==> src/rtl/cp0.sv <==
// MIPS-style coprocessor 0: SR / Cause / EPC registers with interrupt and
// exception request generation for a five-stage pipeline (M-stage commit).
module cp0 (
  input  logic        clk,
  input  logic        reset,
  input  logic [4:0]  A1,
  input  logic [4:0]  A2,
  input  logic [31:0] DIn,
  input  logic        WE,
  input  logic [31:0] PC,
  input  logic        BDIn,
  input  logic [4:0]  ExcCodeIn,
  input  logic [5:0]  HWInt,
  input  logic        EXLClr,
  output logic        Req,
  output logic [31:0] EPCOut,
  output logic [31:0] DOut
);

  typedef enum logic [4:0] {
    REG_SR    = 5'd12,
    REG_CAUSE = 5'd13,
    REG_EPC   = 5'd14
  } cp0_reg_e;

  // Only the architected fields are stored; unused bits are constant zero.
  logic [5:0]  im;
  logic        exl;
  logic        ie;
  logic        bd;
  logic [5:0]  ip;
  logic [4:0]  exc_code;
  logic [31:0] epc;

  logic        int_req;
  logic        exc_req;
  logic [31:0] pc_aligned;
  logic [31:0] epc_trap;
  logic [31:0] sr_value;
  logic [31:0] cause_value;

  // The low PC bits are discarded when the trap address is word-aligned.
  logic unused_pc_bits;
  assign unused_pc_bits = ^PC[1:0];

  assign int_req = (|(HWInt & im)) & ie & ~exl;
  assign exc_req = (ExcCodeIn != 5'd0) & ~exl;

  // Gated by reset so a stale ExcCodeIn cannot raise a request while held.
  assign Req = (int_req | exc_req) & ~reset;

  assign pc_aligned = {PC[31:2], 2'b00};
  assign epc_trap   = BDIn ? (pc_aligned - 32'd4) : pc_aligned;

  assign sr_value    = {16'h0, im, 8'h0, exl, ie};
  assign cause_value = {bd, 15'h0, ip, 3'h0, exc_code, 2'b00};

  // NOTE: all state uses non-blocking assignments so every read of a CP0
  // register in this block sees the value from before the current edge.
  always_ff @(posedge clk or posedge reset) begin
    if (reset) begin
      im       <= '0;
      exl      <= 1'b0;
      ie       <= 1'b0;
      bd       <= 1'b0;
      ip       <= '0;
      exc_code <= '0;
      epc      <= '0;
    end else begin
      ip <= HWInt;
      if (Req) begin
        exl      <= 1'b1;
        bd       <= BDIn;
        exc_code <= int_req ? 5'd0 : ExcCodeIn;
        epc      <= epc_trap;
      end else begin
        if (WE && (A2 == REG_SR)) begin
          im  <= DIn[15:10];
          exl <= DIn[1];
          ie  <= DIn[0];
        end
        if (WE && (A2 == REG_EPC)) begin
          epc <= DIn;
        end
        // Last assignment wins: eret clears EXL even over a same-edge SR write.
        if (EXLClr) begin
          exl <= 1'b0;
        end
      end
    end
  end

  always_comb begin
    DOut = 32'h0;
    unique case (A1)
      REG_SR:    DOut = sr_value;
      REG_CAUSE: DOut = cause_value;
      REG_EPC:   DOut = epc;
      default:   DOut = 32'h0;
    endcase
  end

  assign EPCOut = epc;

endmodule

==> config.mk <==
export PLATFORM = asap7
export DESIGN_NAME = cp0
export DESIGN_NICKNAME = d
export VERILOG_FILES = /design/src/rtl/cp0.sv
export SDC_FILE = /design/constraint.sdc
export NUM_CORES = 1
export LEC_CHECK = 0
export BUFFER_PORTS_ARGS = -buffer_cell BUFx2_ASAP7_75t_R
export CAP_MARGIN = 25
export CORE_ASPECT_RATIO = 1.4
export CORE_MARGIN = 1
export CORE_UTILIZATION = 40
export CORNER = WC
export DETAILED_ROUTE_END_ITERATION = 10
export GPL_TIMING_DRIVEN = 0
export PLACE_DENSITY = 0.67
export SYNTH_ARGS = -nofsm -noshare
export SYNTH_HDL_FRONTEND = slang
export SYNTH_SLANG_ARGS = --single-unit
==> constraint.sdc <==
# times in ps, capacitances in fF
create_clock -name clk -period 1712 [get_ports clk]
set_clock_uncertainty 15 [all_clocks]
set_input_delay 0 -clock clk [delete_from_list [all_inputs] [get_ports clk]]
set_output_delay 0 -clock clk [all_outputs]
set_load 2 [all_outputs]
==> asap7_excerpts/config.mk <==
# From asap7/config.mk (excerpt)
# The design's config.mk overrides what is set with ?=.
export DONT_USE_CELLS          = *x1p*_ASAP7* *xp*_ASAP7*
export DONT_USE_CELLS          += SDF* ICG*
export IO_PLACER_H             ?= M4
export IO_PLACER_V             ?= M5
export MIN_ROUTING_LAYER       ?= M2
export MIN_CLK_ROUTING_LAYER   ?= M4
export MAX_ROUTING_LAYER       ?= M7
==> asap7_excerpts/tech.lef <==
# From asap7/lef/asap7_tech_1x_201209.lef (excerpt)
LAYER M1
  TYPE ROUTING ;
  DIRECTION VERTICAL ;
  PITCH 0.036 ;
  WIDTH 0.018 ;
END M1
LAYER M2
  TYPE ROUTING ;
  DIRECTION HORIZONTAL ;
  WIDTH 0.018 ;
  PITCH 0.045 0.036 ;
END M2
LAYER M3
  TYPE ROUTING ;
  DIRECTION VERTICAL ;
  PITCH 0.036 ;
  WIDTH 0.018 ;
END M3
LAYER M4
  TYPE ROUTING ;
  DIRECTION HORIZONTAL ;
  PITCH 0.048 ;
  WIDTH 0.024 ;
END M4
LAYER M5
  TYPE ROUTING ;
  DIRECTION VERTICAL ;
  PITCH 0.048 ;
  WIDTH 0.024 ;
END M5
LAYER M6
  TYPE ROUTING ;
  DIRECTION HORIZONTAL ;
  PITCH 0.064 ;
  WIDTH 0.032 ;
END M6
LAYER M7
  TYPE ROUTING ;
  DIRECTION VERTICAL ;
  PITCH 0.064 ;
  WIDTH 0.032 ;
  TYPE ROUTING ;
  DIRECTION VERTICAL ;
END M7
# From asap7/lef/asap7sc7p5t_28_R_1x_220121a.lef (excerpt)
SITE asap7sc7p5t
  CLASS CORE ;
  SIZE 0.054 BY 0.270 ;
END asap7sc7p5t
==> asap7_excerpts/setRC.tcl <==
# From asap7/setRC.tcl (excerpt)
# Resistance in kohm and capacitance in fF, per um of wire. Final timing uses extracted values instead.
set_layer_rc -layer M2 -resistance 4.62311E-02 -capacitance 1.84542E-01
set_layer_rc -layer M3 -resistance 3.63251E-02 -capacitance 1.53955E-01
set_layer_rc -layer M4 -resistance 2.03083E-02 -capacitance 1.89434E-01
set_layer_rc -layer M5 -resistance 1.93005E-02 -capacitance 1.71593E-01
set_layer_rc -layer M6 -resistance 1.18619E-02 -capacitance 1.76146E-01
set_layer_rc -layer M7 -resistance 1.25311E-02 -capacitance 1.47030E-01
set_wire_rc -signal -resistance 3.23151E-02 -capacitance 1.73323E-01
set_wire_rc -clock -resistance 5.13971E-02 -capacitance 1.44549E-01
==> asap7_excerpts/cells.lib <==
/* Excerpt of the cell library that the flow read, with its values unchanged. Cells: for some kinds
   of gate, the type with the most total area after synthesis (run 1). It also covers part of the
   worst setup path after synthesis (run 1). Some of that path's arcs have their delay table, with
   only the index points near the path's slews and loads. Of an arc's conditions, only those that
   set its delay on the path are kept. Further tables are examples, with their first few index
   points only. All files have the units and conditions of the first. Other cells, attributes and
   tables are omitted. */
/* asap7/lib/NLDM/asap7sc7p5t_AO_RVT_SS_nldm_211120.lib.gz */
library (asap7sc7p5t_AO_RVT_SS_nldm_211120) {
  delay_model : table_lookup;
  capacitive_load_unit (1,ff);
  leakage_power_unit : "1pW";
  time_unit : "1ps";
  voltage_unit : "1V";
  nom_temperature : 100;
  nom_voltage : 0.63;
  operating_conditions (PVT_0P63V_100C) {
    process : 1;
    temperature : 100;
    voltage : 0.63;
  }
  power_lut_template (power_template_7x7_x1) {
    variable_1 : input_transition_time;
    variable_2 : total_output_net_capacitance;
  }
  cell (AO21x1_ASAP7_75t_R) {
    area : 0.08748;
    leakage_power () {
      value : 1595.57;
    }
    pin (Y) {
      direction : output;
      function : "(A1 * A2) + (B)";
      max_capacitance : 46.08;
      internal_power () {
        related_pin : "B";
        when : "(!A1 * !A2)";
        rise_power (power_template_7x7_x1) {
          index_1 ("5, 10");
          index_2 ("0.72, 1.44");
          values ( \
            "0.0825674, 0.085276", \
            "0.0801757, 0.0829891" \
          );
        }
      }
    }
    pin (A1) {
      direction : input;
      capacitance : 0.514506;
    }
    pin (A2) {
      direction : input;
      capacitance : 0.528252;
    }
    pin (B) {
      direction : input;
      capacitance : 0.529141;
    }
  }
}
/* asap7/lib/NLDM/asap7sc7p5t_INVBUF_RVT_SS_nldm_220122.lib.gz */
library (asap7sc7p5t_INVBUF_RVT_SS_nldm_211120) {
  lu_table_template (delay_template_7x7_x1) {
    variable_1 : input_net_transition;
    variable_2 : total_output_net_capacitance;
  }
  cell (BUFx3_ASAP7_75t_R) {
    area : 0.08748;
    pin (Y) {
      direction : output;
      function : "A";
      max_capacitance : 92.16;
      timing () {
        related_pin : "A";
        timing_sense : positive_unate;
        timing_type : combinational;
        cell_rise (delay_template_7x7_x1) {
          index_1 ("10, 20, 40, 80");
          index_2 ("2.88, 5.76");
          values ( \
            "27.1437, 33.8478", \
            "30.8771, 37.5719", \
            "37.6256, 44.2903", \
            "47.4832, 54.324" \
          );
        }
      }
    }
    pin (A) {
      direction : input;
      capacitance : 0.587707;
    }
  }
  cell (INVx1_ASAP7_75t_R) {
    area : 0.04374;
    pin (Y) {
      direction : output;
      function : "!A";
      max_capacitance : 46.08;
      timing () {
        related_pin : "A";
        timing_sense : negative_unate;
        timing_type : combinational;
        cell_rise (delay_template_7x7_x1) {
          index_1 ("5, 10, 20");
          index_2 ("23.04, 46.08");
          values ( \
            "152.711, 299.817", \
            "154.471, 301.598", \
            "158.116, 305.027" \
          );
        }
      }
    }
    pin (A) {
      direction : input;
      capacitance : 0.578766;
    }
  }
}
/* asap7/lib/NLDM/asap7sc7p5t_OA_RVT_SS_nldm_211120.lib.gz */
library (asap7sc7p5t_OA_RVT_SS_nldm_211120) {
  lu_table_template (delay_template_7x7_x1) {
    variable_1 : input_net_transition;
    variable_2 : total_output_net_capacitance;
  }
  cell (OA21x2_ASAP7_75t_R) {
    area : 0.10206;
    leakage_power () {
      value : 2495.68;
    }
    pin (Y) {
      direction : output;
      function : "(A1 * B) + (A2 * B)";
      max_capacitance : 92.16;
    }
    pin (A1) {
      direction : input;
      capacitance : 0.513005;
    }
    pin (A2) {
      direction : input;
      capacitance : 0.542924;
    }
    pin (B) {
      direction : input;
      capacitance : 0.531608;
    }
  }
  cell (OA31x2_ASAP7_75t_R) {
    area : 0.2187;
    pin (Y) {
      direction : output;
      function : "(A1 * B1) + (A2 * B1) + (A3 * B1)";
      max_capacitance : 92.16;
      timing () {
        related_pin : "B1";
        timing_sense : positive_unate;
        timing_type : combinational;
        when : "(A1 * !A2 * !A3)";
        cell_rise (delay_template_7x7_x1) {
          index_1 ("20, 40, 80");
          index_2 ("1.44, 2.88");
          values ( \
            "44.1322, 50.5029", \
            "49.4145, 55.7572", \
            "58.9393, 65.3622" \
          );
        }
      }
    }
    pin (A1) {
      direction : input;
      capacitance : 0.82115;
    }
    pin (A2) {
      direction : input;
      capacitance : 0.825409;
    }
    pin (A3) {
      direction : input;
      capacitance : 1.00409;
    }
    pin (B1) {
      direction : input;
      capacitance : 0.466158;
    }
  }
}
/* asap7/lib/NLDM/asap7sc7p5t_SEQ_RVT_SS_nldm_220123.lib */
library (asap7sc7p5t_SEQ_RVT_SS_nldm_220123) {
  power_lut_template (passive_power_template_7x1) {
    variable_1 : input_transition_time;
  }
  cell (DFFASRHQNx1_ASAP7_75t_R) {
    area : 0.37908;
    leakage_power () {
      value : 4004.39;
    }
    pin (QN) {
      direction : output;
      function : "IQN";
      max_capacitance : 46.08;
    }
    pin (CLK) {
      direction : input;
      capacitance : 0.433982;
      internal_power () {
        when : "(!D * !RESETN * !SETN * !QN)";
        rise_power (passive_power_template_7x1) {
          index_1 ("5, 10, 20");
          values ( \
            "0.212268, 0.210696, 0.208206" \
          );
        }
      }
    }
    pin (D) {
      direction : input;
      capacitance : 0.527811;
    }
    pin (RESETN) {
      direction : input;
      capacitance : 0.704025;
    }
    pin (SETN) {
      direction : input;
      capacitance : 1.02641;
    }
    ff (IQN,IQNN) {
      clear : "!SETN";
      clocked_on : "CLK";
      next_state : "!D";
      preset : "!RESETN";
    }
  }
}
/* asap7/lib/NLDM/asap7sc7p5t_SIMPLE_RVT_SS_nldm_211120.lib.gz */
library (asap7sc7p5t_SIMPLE_RVT_SS_nldm_211120) {
  lu_table_template (delay_template_7x7_x1) {
    variable_1 : input_net_transition;
    variable_2 : total_output_net_capacitance;
  }
  cell (AND3x1_ASAP7_75t_R) {
    area : 0.08748;
    pin (Y) {
      direction : output;
      function : "(A * B * C)";
      max_capacitance : 46.08;
      timing () {
        related_pin : "C";
        timing_sense : positive_unate;
        timing_type : combinational;
        cell_rise (delay_template_7x7_x1) {
          index_1 ("160, 320");
          index_2 ("0.72, 1.44");
          values ( \
            "56.6691, 63.0106", \
            "70.0145, 76.8904" \
          );
        }
      }
    }
    pin (A) {
      direction : input;
      capacitance : 0.548668;
    }
    pin (B) {
      direction : input;
      capacitance : 0.511133;
    }
    pin (C) {
      direction : input;
      capacitance : 0.510343;
    }
  }
  cell (OR4x1_ASAP7_75t_R) {
    area : 0.10206;
    leakage_power () {
      value : 1032.95;
    }
    pin (Y) {
      direction : output;
      function : "(A) + (B) + (C) + (D)";
      max_capacitance : 46.08;
      timing () {
        related_pin : "C";
        timing_sense : positive_unate;
        timing_type : combinational;
        cell_rise (delay_template_7x7_x1) {
          index_1 ("40, 80, 160");
          index_2 ("0.72, 1.44");
          values ( \
            "32.4213, 37.3845", \
            "40.8855, 45.9241", \
            "52.3471, 57.5965" \
          );
        }
      }
    }
    pin (A) {
      direction : input;
      capacitance : 0.553988;
    }
    pin (B) {
      direction : input;
      capacitance : 0.50988;
    }
    pin (C) {
      direction : input;
      capacitance : 0.505853;
    }
    pin (D) {
      direction : input;
      capacitance : 0.524946;
    }
  }
}
# [Word-level counts from Yosys, hierarchy flattened]
# Index checks and enable logic that the tools add are counted.
[word_totals] reg_bits=52 in_bits=90 output_inout_bits=65
[op_classes] add_sub_neg=1 eq_ne=5 muxes=8 bitwise=9 n_reduce_logical=7
[ops] op="32-bit 2-to-1 mux" n=3
[ops] op="32-bit case mux with 3 select lines" n=1
[ops] op="32-bit by 3-bit subtractor with 32-bit output, second input constant" n=1
[ops] op="5-bit by 4-bit equality test with 1-bit output, second input constant" n=5
[ops] op="6-bit AND" n=1
[ops] op="6-bit OR reduction" n=1
[ops] op="5-bit 2-to-1 mux" n=1
[ops] op="5-bit nonzero test" n=1
[ops] op="1-bit AND" n=4
[ops] op="1-bit 2-to-1 mux" n=3
[ops] op="1-bit inverter" n=3
[ops] op="3-bit nonzero test" n=1
[ops] op="1-bit logical AND" n=2
[ops] op="2-bit AND reduction" n=1
[ops] op="2-bit nonzero test" n=1
[ops] op="1-bit bitwise OR" n=1

# [Logic depth before layout (Yosys ltp)]
# Gate-level depths: netlist (run 1).
[depth] ltp_word=8 ltp_mapped=8 depth_no_buf=6

# [Worst setup path after synthesis (run 1)]
# Ideal clock, no wire load.
[synth_path] path_kind="input to register" start="input reset" end="register ie" setup_time_ps=34.4 arrival_ps=530.2 required_ps=1662.6 slack_ps=1132.4 stages=7 path_buffers=2 cell_sequence="INVx1 AND3x1 OA31x2 BUFx3 BUFx2 OR4x1 OA21x2"
[synth_via] elab_chain_cells=4
[synth_lines] item="from (decl)" line_no="5" text="input logic reset,"
[synth_lines] item="1-bit inverter" line_no="50" text="assign Req = (int_req | exc_req) & ~reset;"
[synth_lines] item="1-bit AND" line_no="50"
[synth_lines] item="1-bit inverter (no line)"
[synth_lines] item="2-bit AND reduction (no line)"
[synth_lines] item="to (signal assigned)" line_no="80" text="ie <= DIn[0];"
[synth_lines] item="to (decl)" line_no="29" text="logic ie;"
# No other way between the ends.
# A chain may end at the register's enable or synchronous reset.

# [Worst setup path after layout (run 1)]
[layout_path] start="register ie" end="register epc[20], in the netlist EPCOut[20]"
[layout_via] elab_chain_cells=5
[layout_lines] item="1-bit AND * (2 in a row)" line_no="46" text="assign int_req = (|(HWInt & im)) & ie & ~exl;"
[layout_lines] item="1-bit bitwise OR *" line_no="50"
[layout_lines] item="1-bit AND *" line_no="50"
[layout_lines] item="32-bit 2-to-1 mux / 2-bit nonzero test (equally long branches)"
[layout_lines] item="to (signal assigned)" line_no="75" text="epc <= epc_trap;"
[layout_lines] item="to (signal assigned)" line_no="83" text="epc <= DIn;"
[layout_lines] item="to (decl)" line_no="33" text="logic [31:0] epc;"
# Mark *: on every way between the ends. The rest lies on a longest branch, timed or not.

# [Use of the excerpt's cells after synthesis (run 1)]
[synth_cell_usage] cell="DFFASRHQNx1" n=52 area_um2=19.712
[synth_cell_usage] cell="AO21x1" n=40 area_um2=3.499
[synth_cell_usage] cell="OA21x2" n=34 area_um2=3.470
[synth_cell_usage] cell="OR4x1" n=33 area_um2=3.368
[synth_cell_usage] cell="INVx1" n=54 area_um2=2.362
[synth_cell_usage] cell="AND3x1" n=8 area_um2=0.700
[synth_cell_usage] cell="OA31x2" n=1 area_um2=0.219
[synth_cell_usage] cell="BUFx3" n=2 area_um2=0.175
[synth_cell_usage] cell="other types (24)" n=229 area_um2=24.596
[synth_cell_usage] cell="all cells" n=453 area_um2=58.101

# [Cell delays on the worst setup path before layout (run 1)]
# Ideal clock, no wire load.
[synth_launch] path_kind="input to register" port_arrival_ps=0.0
[synth_path_arcs] cell="INVx1" pins="A -> Y" edge_in_out="fall -> rise" input_transition_ps=0.0 load_fF=38.12 arc_delay_ps=247.2 out_arrival_ps=247.2
[synth_path_arcs] cell="AND3x1" pins="C -> Y" edge_in_out="rise -> rise" input_transition_ps=541.1 load_fF=0.47 arc_delay_ps=85.8 out_arrival_ps=333.0
[synth_path_arcs] cell="OA31x2" pins="B1 -> Y" edge_in_out="rise -> rise" input_transition_ps=28.6 load_fF=2.58 arc_delay_ps=51.4 out_arrival_ps=384.4
[synth_path_arcs] cell="BUFx3" pins="A -> Y" edge_in_out="rise -> rise" input_transition_ps=29.1 load_fF=4.96 arc_delay_ps=38.8 out_arrival_ps=423.2
[synth_path_arcs] cell="BUFx2" pins="A -> Y" edge_in_out="rise -> rise" input_transition_ps=29.9 load_fF=4.90 arc_delay_ps=45.3 out_arrival_ps=468.5
[synth_path_arcs] cell="OR4x1" pins="C -> Y" edge_in_out="rise -> rise" input_transition_ps=40.5 load_fF=0.53 arc_delay_ps=31.2 out_arrival_ps=499.8
[synth_path_arcs] cell="OA21x2" pins="B -> Y" edge_in_out="rise -> rise" input_transition_ps=15.7 load_fF=0.53 arc_delay_ps=30.5 out_arrival_ps=530.2
[synth_path_end] arrival_ps=530.2 required_ps=1662.6 slack_ps=1132.4

==> metrics, run 1 <==
core box area=143 µm²; total die area=198 µm²; Tot Pwr=147 µW; fin util=60.9%; routed wl M3=1050 µm; worst slack, placed=1259 ps; TritonRoute pass-1 iters=3; Post-synth ARST share=100%; mean post-synth cell area=0.128 µm²; adder-cell share of the synthesized area=0%; RSZ-0062 raised after global routing=false; CTS tree=done; Fmax=2050 MHz; Nets=902; Worst Max-Slew Pin Slew=122 ps; CTS Sinks=52; H-tree levels=2; CP Data Arrival Time=531 ps; min-delay worst type=input port to register; P_leak=950 nW; Avg Vias per Cell=6.51; Area after DPL=74.9 µm²; num rows=52; clk slew on worst S/H paths=45 ps; status=completed; Internal=91.9 µW; design area=86.8 µm²; post-layout min period=487 ps; Max Buffers Root-to-Sink=2; simple-gate share of the synthesized area=26.9%; most frequent cells in the layout=BUFx2 (327), INVx1 (53), DFFASRHQNx1 (52), TIEHIx1 (52), AO21x1 (40); post-synthesis xor/xnor area fraction=6.52%; startpoint types=register; PnR worst setup slack=1225 ps; critical path peak fanout=10; clock network fraction of total power=11.9%; # DRC=0; routed wire length=1870 µm; complex-gate fraction of the synthesized area=23.5%; CP Capture Type=register; Remaining Overflow, GRT=0; count of cell types in the netlist=32; sequential group share of total power=35.7%; I/O Buffers=150; post-route ant nets=0; count of final setup violators=0; Slew Limit Fails=0; sequential share of the synthesized area=33.9%; synthesized area=58.1 µm²; combinational cell fraction of total power=52.4%; diode count=0; Switching Fraction=36.7%; commonest non-fill, non-tap cell in the layout=BUFx2; first-pass GRT wire length=2900 µm; root buf cell=BUFx4; pwr/cell area=1690 mW/mm²; DR iter-0 viols=166; Worst Path Required=1756 ps; final period utilization=28.5%; FF+latch count, synth=52; combinational family with the most area after synthesis=simple AND/OR/NAND/NOR gates; clock latency at the later pin of the worst-skew pair=85 ps; setup_tns=0 ps; GP Congestion=0.571; Total GRT Usage=11.4%; vias in the first global route=5933; total CTS buffers=5; Post-Synthesis Cells=453; Switch Pwr=53.8 µW; vias=5970; Worst VDD drop=0.641 mV; Post-synth top flop=DFFASRHQNx1; P&R area growth vs syn=49.4%; MaxCap Viol Count=0; HPWL after DPL=1420 µm; Ys Warns=1; Resize count post-CTS=0; Final Hold Vio Count=0; share of cells above drive strength 1=52.4%; mean routed wirelength per cell=2.04 µm; I/O pin total=155; width of the die=12.2 µm; WS Path Type=register to register; M2 WL=543 µm; pin count of the biggest net entering global routing=26; Die Ht=16.3 µm; M4 routed WL=186 µm; Initial Util=40.8%; relative slew slack=61.9%
## worst max-delay path, cell delays in order, from the launching register on
cell,delay [ps]
DFFASRHQNx1,113
INVx1,37
AND3x1,43
OA31x2,53
BUFx3,46
BUFx2,56
OR3x1,36
OA21x2,32
BUFx2,27
## cell type report
type / instances / area (µm²)
fillers: 787 / 55.7
clock buffers: 7 / 0.919
tie cells: 52 / 2.27
flip-flops and latches: 52 / 19.7
repair buffers: 301 / 22.4
multi-input cells: 311 / 33.0
clock inverters: 1 / 0.102
well taps: 104 / 3.03
plain buffers: 35 / 2.95
inverters: 54 / 2.39
## what timing repair did
item / CTS / global route
hold buffers: 148 / 1
endpoints found under the hold margin: 103 / 1
setup buffers: 0 / 0
## state kept, by name, summed over array words and instances (netlist names)
register and count:
exc_code 5, EPCOut 32, ip 6, exl 1, bd 1, ie 1, im 6
## cells by family (layout without fill, tap and decap cells)
kind of cell              count (synthesis)  after routing
and+or+nand+nor                         163            163
DFF                                      52             52
xor gates and xnor gates                 23             23
AOI/OAI and AO/OA                       125            125
buffers and inverters                    89            398
other                                     1             52
## power by group through the flow
stage / clock [mW] / sequential [mW] / combinational (mW)
floorplan: 0 / 0.0515 / 0.0488
global placement: 0 / 0.0530 / 0.0674
detailed placement: 0 / 0.0530 / 0.0681
CTS: 0.0179 / 0.0521 / 0.0765
global route: 0.0185 / 0.0530 / 0.0801
finish: 0.0175 / 0.0523 / 0.0768
## cells in the mapped netlist (all sizes together) (7+ instances only)
cell | count | area, µm²
NOR2 | 35 | 3.06
BUF | 35 | 2.95
DFFASRHQN | 52 | 19.7
AO21 | 40 | 3.50
NAND2 | 12 | 1.05
OA21 | 34 | 3.47
AOI21 | 10 | 1.17
INV | 54 | 2.36
OR2 | 7 | 0.700
XNOR2 | 18 | 2.99
OAI21 | 9 | 1.05
OAI22 | 8 | 1.17
AND3 | 8 | 0.700
OA211 | 14 | 1.63
OR5 | 9 | 1.05
OR3 | 35 | 3.06
OR4 | 36 | 3.72
AND4 | 15 | 1.53
## stage by stage
| stage | cells | hold slack (ps) |
|---|---|---|
| finish | 917 | 3.61 |
| global route | 917 | 1.90 |
| CTS | 916 | 0.691 |
| detailed placement | 760 | -2.65 |
| global placement | 758 | -3.18 |
| floorplan | 504 | -33.9 |
## final timing paths
| check | start | end | slack, ps | cells after the start |
|---|---|---|---|---|
| max | ie | EPCOut[20] | 1225 | 8 |
| min | DIn[26] | EPCOut[26] | 4 | 4 |
| max reg2reg | ie | EPCOut[20] | 1225 | 8 |
| min reg2reg | exc_code[4] | exc_code[4] | 99 | 2 |
| max in group asynchronous | reset | EPCOut[19] | 1601 | 7 |
| min in group asynchronous | reset | EPCOut[0] | 6 | 6 |
## per-layer routing
layer	global-route usage, %	vias up	share of wire (%)
M1	-	2254	-
M2	21.2	3171	29
M3	27.4	448	56
M4	2.59	97	10
M5	3.53	0	4.4
M6	0	0	0
M7	0	-	0
No activity file was read; power rests on OpenSTA's default activity.
==> run 2, diff against run 1 <==
clock period = 470 ps   (was 1712 ps; I/O delays follow)
==> run 2 against run 1 <==
Clock power grew to 3.3 times the previous value. Total power grew to 3.6 times the previous value. Sequential share of layout area is 0.053 points lower.
==> metrics, run 2 (same netlist as run 1, synthesis figures left out) <==
GP Congestion=0.573; Fmax=2180 MHz; root buf cell=BUFx4; most frequent cells in the layout=BUFx2 (334), DFFASRHQNx1 (52), TIEHIx1 (52), INVx1 (52), AO21x1 (40); Slew Limit Fails=0; clock latency at the later pin of the worst-skew pair=86 ps; Avg Vias per Cell=6.43; startpoint types=register; setup_tns=0 ps; M2 WL=567 µm; commonest non-fill, non-tap cell in the layout=BUFx2; width of the die=12.2 µm; routed wl M3=1020 µm; vias in the first global route=5874; number of flip-flops in the largest register=32; pin count of the biggest net entering global routing=32; Switching Fraction=37.5%; DR iter-0 viols=106; Worst Path Required=514 ps; H-tree levels=2; relative slew slack=52.8%; Tot Pwr=522 µW; CTS Sinks=52; clock network fraction of total power=11.2%; Switch Pwr=196 µW; first-pass GRT wire length=2880 µm; WS Path Type=register to register; # DRC=0; Slowest cell on crit path=DFFASRHQNx1; total die area=198 µm²; Max Buffers Root-to-Sink=2; CP delay by family, top=buffers and inverters; critical-path cell list=INVx1 > AND3x1 > OA31x2 > BUFx3 > BUFx2 > OR4x1 > OA21x2; routed wire length=1860 µm; pwr/cell area=6000 mW/mm²; clk slew on worst S/H paths=46 ps; vias=5945; Initial Util=40.8%; I/O pin total=155; CTS tree=done; worst path buffer plus inverter count=3; diode count=0; Final Hold Vio Count=0; Die Ht=16.3 µm; count of final setup violators=0; TritonRoute pass-1 iters=4; Total GRT Usage=11.3%; Remaining Overflow, GRT=0; I/O Buffers=150; CP Capture Type=register; status=completed; Worst Max-Slew Pin Slew=151 ps; critical path peak fanout=10; post-route ant nets=0; core box area=143 µm²; min-delay worst type=input port to register; mean routed wirelength per cell=2.01 µm; sequential group share of total power=36.3%; r2r setup slk=12 ps; MaxCap Viol Count=0; total CTS buffers=5; Worst VDD drop=2.33 mV; HPWL after DPL=1400 µm; share of cells above drive strength 1=52.9%; RSZ-0062 raised after global routing=false; combinational cell fraction of total power=52.6%; num rows=52; Internal=325 µW; P&R area growth vs syn=49.7%; final period utilization=97.5%; CP max stage delay=109 ps; Nets=909; P_leak=952 nW; post-layout min period=458 ps; CP Data Arrival Time=502 ps; M4 routed WL=166 µm
-- run 2: changes by cell type in the layout (fill, tap and decap cells not counted) --
cell | before | now
INVx2 | 0 | 1
INVx1 | 53 | 52
BUFx2 | 327 | 334
BUFx3 | 2 | 3
BUFx12f | 1 | 0
INVx4 | 0 | 1
BUFx10 | 2 | 1
INVx3 | 1 | 2
INVx5 | 1 | 0
-- run 2: routing by layer --
metal  global-route usage (%)  share of wire (%)  vias up
M7                          0                  0        -
M6                          0                  0        0
M5                       4.33                5.7        0
M4                       2.57                8.9      111
M3                       26.5                 55      461
M2                       21.3                 30     3105
M1                          -                  -     2268
-- run 2: final timing paths --
kind | from | endpoint | cells past startpoint
worst max-delay path | ie | im[1] | 7
worst min-delay path | DIn[23] | EPCOut[23] | 6
worst max register to register | ie | im[1] | 7
worst min register to register | exc_code[1] | exc_code[1] | 2
max in group asynchronous | reset | EPCOut[14] | 6
min in group asynchronous | reset | exc_code[0] | 6
-- run 2: through the flow --
stage	worst slack [ps]	std cells	area (µm²)	hold slack [ps]	util, %
2_1_floorplan	36.4	504	60.3	-33.9	-
3_3_place_gp	-67.6	758	74.3	-3.23	52.1
3_5_place_dp	16.1	759	74.6	-2.50	52.4
4_1_cts	6.46	918	86.5	0.268	60.7
5_1_grt	3.58	924	87.0	0.749	61.0
6_report	11.8	924	87.0	3.63	61.0
-- run 2: cell type report --
class	count	area [µm²]
clock inverter	2	0.160
buffer	35	2.96
tie	52	2.27
clock buffer	6	0.714
inverter	54	2.41
fill	799	55.5
multi-input combinational	311	33.0
timing repair buffer	308	22.7
tap	104	3.03
sequential	52	19.7
-- run 2: worst reg2reg max path: stages (launching register included) --
cell and delay (ps):
DFFASRHQNx1 109, INVx1 37, AND3x1 43, OA31x2 54
BUFx3 47, BUFx2 58, OR4x1 38, OA21x2 31
-- run 2: power groups by stage --
stage               Sequential (mW)  Clock, mW  Combinational (mW)
global placement              0.192          0               0.244
CTS                           0.189     0.0586               0.271
finish                        0.189     0.0583               0.274
global route                  0.192     0.0620               0.286
floorplan                     0.187          0               0.176
detailed placement            0.193          0               0.246
-- run 2: timing repair --
item / in CTS / in global routing
resized for setup: 0 / 2
hold buffers: 149 / 5
hold endpoints to repair: 103 / 5
setup endpoints to repair: 1 / 18
setup buffers: 2 / 1
pin swaps: 0 / 0
==> run 3, diff against run 2 <==
CTS_BUF_LIST = BUFx16f_ASAP7_75t_R   (was unset)
GPL_TIMING_DRIVEN = 1   (was 0)
SLEW_MARGIN = 15   (was unset)
==> run 3 against run 2 <==
Register-to-register slack better by 22 ps. Global-route usage down 1.3 points. Sequential power about the same. Total power up 3.5%. Sequential cell count unchanged. Combinational power down 8.0%. Critical path type is now register to primary output. Largest cell class unchanged.
==> metrics, run 3 (same netlist as run 1, synthesis figures left out) <==
Placed Cells incl. Taps=743; num rows=52; total CTS buffers=5; most frequent cells in the layout=BUFx2 (216), INVx1 (54), DFFASRHQNx1 (52), TIEHIx1 (52), AO21x1 (40); I/O Buffers=152; pwr/cell area=6840 mW/mm²; Die Ht=16.3 µm; first-pass GRT wire length=2590 µm; min-delay worst type=input port to register; CTS Sinks=52; post-route ant nets=0; Nets=790; multi-input logic area=33.0 µm²; TritonRoute pass-1 iters=4; P_leak=837 nW; Avg Vias per Cell=6.72; Fmax=2210 MHz; GP Congestion=0.569; RSZ-0062 raised after global routing=false; MaxCap Viol Count=0; commonest non-fill, non-tap cell in the layout=BUFx2; critical-path cell list=INVx1 > OR3x1 > AO31x2 > AND2x4 > INVx1 > BUFx2; final period utilization=96.4%; Worst Path Required=455 ps; status=completed; total die area=198 µm²; CTS tree=done; I/O pin total=155; width of the die=12.2 µm; routed wire length=1660 µm; pin count of the biggest net entering global routing=33; CP max stage delay=115 ps; vias=5412; Initial Util=40.8%; clk slew on worst S/H paths=18 ps; FILL cells=803; Slowest cell on crit path=DFFASRHQNx1; HPWL after DPL=1310 µm; diode count=0; Resize count post-CTS=0; DR iter-0 viols=148; critical path peak fanout=13; Worst VDD drop=2.89 mV; Total GRT Usage=10.0%; post-layout min period=453 ps; # DRC=0; sequential cell area=19.7 µm²; WS Path Type=register to primary output; CP Capture Type=primary output; root buf cell=BUFx16f; share of cells above drive strength 1=44.7%; Finished Layout Cells=805; Remaining Overflow, GRT=0; Slew Limit Fails=0; vias in the first global route=5202; startpoint types=register; final hold slack=0.646 ps; clock latency at the later pin of the worst-skew pair=57 ps; count of final setup violators=0; crit-path most repeated cell=INVx1; Max Buffers Root-to-Sink=2; setup_tns=0 ps; number of flip-flops in the largest register=32; core box area=143 µm²; H-tree levels=2; CP Data Arrival Time=438 ps; P&R area growth vs syn=35.9%; Final Hold Vio Count=0; Worst Max-Slew Pin Slew=194 ps; mean routed wirelength per cell=2.06 µm; Tot Pwr=540 µW; relative slew slack=39.4%
## run 3: through the flow
stage	cell area [µm²]	setup WS (ps)	util (%)
final	78.9	17.0	55.4
after detailed placement	73.2	52.6	51.4
after global placement	73.2	55.5	51.4
after CTS	78.9	19.9	55.4
after floorplan	60.3	36.4	-
after global routing	78.9	6.55	55.4
## run 3: worst paths after layout
check | end | from | depth (start not counted) | slack [ps]
min reg2reg | exc_code[4] | exc_code[4] | 2 | 100
max | Req | exl | 6 | 17
min | EPCOut[30] | PC[30] | 4 | 0.6
max reg2reg | exl | exl | 7 | 34
min in group asynchronous | ip[4] | reset | 5 | 27
max in group asynchronous | EPCOut[9] | reset | 5 | 320
## run 3: layout make-up
class / instances / area share [%]
Multi-Input combinational cell: 311 / 41.9
Sequential cell: 52 / 25.0
Timing Repair Buffer: 224 / 21.2
Tap cell: 104 / 3.84
Inverter: 54 / 3.03
Tie cell: 52 / 2.88
Clock buffer: 5 / 2.03
Clock inverter: 3 / 0.222
## run 3: report_power, final
| part | total (mW) | switching [mW] | leakage (nW) | internal, mW |
|---|---|---|---|---|
| Combinational | 0.252 | 0.121 | 668 | 0.131 |
| Clock | 0.0973 | 0.0384 | 37.5 | 0.0589 |
| Sequential | 0.190 | 0.0321 | 131 | 0.158 |
| Total | 0.540 | 0.191 | 837 | 0.348 |
## run 3: timing repair
item	4_1_cts	5_1_grt
setup buffers	0	0
hold endpoints to repair	32	0
hold buffers	54	0
## run 3: per-layer routing
metal / global-route usage, % / wire [µm] / part of all wire [%] / vias up
M5: 3.67 / 99 / 6.0 / 0
M4: 2.47 / 161 / 9.7 / 96
M6: 0 / 0 / 0 / 0
M2: 20.0 / 524 / 32 / 2890
M7: 0 / 0 / 0 / -
M3: 22.4 / 871 / 53 / 396
M1: - / - / - / 2030
## run 3: critical path: cells and delay by family, from the launching register on
kind                   cells  cell delay (ps)
buffers and inverters      3              124
DFF                        1              115
and+or+nand+nor            2               98
AOI/OAI and AO/OA          1               42
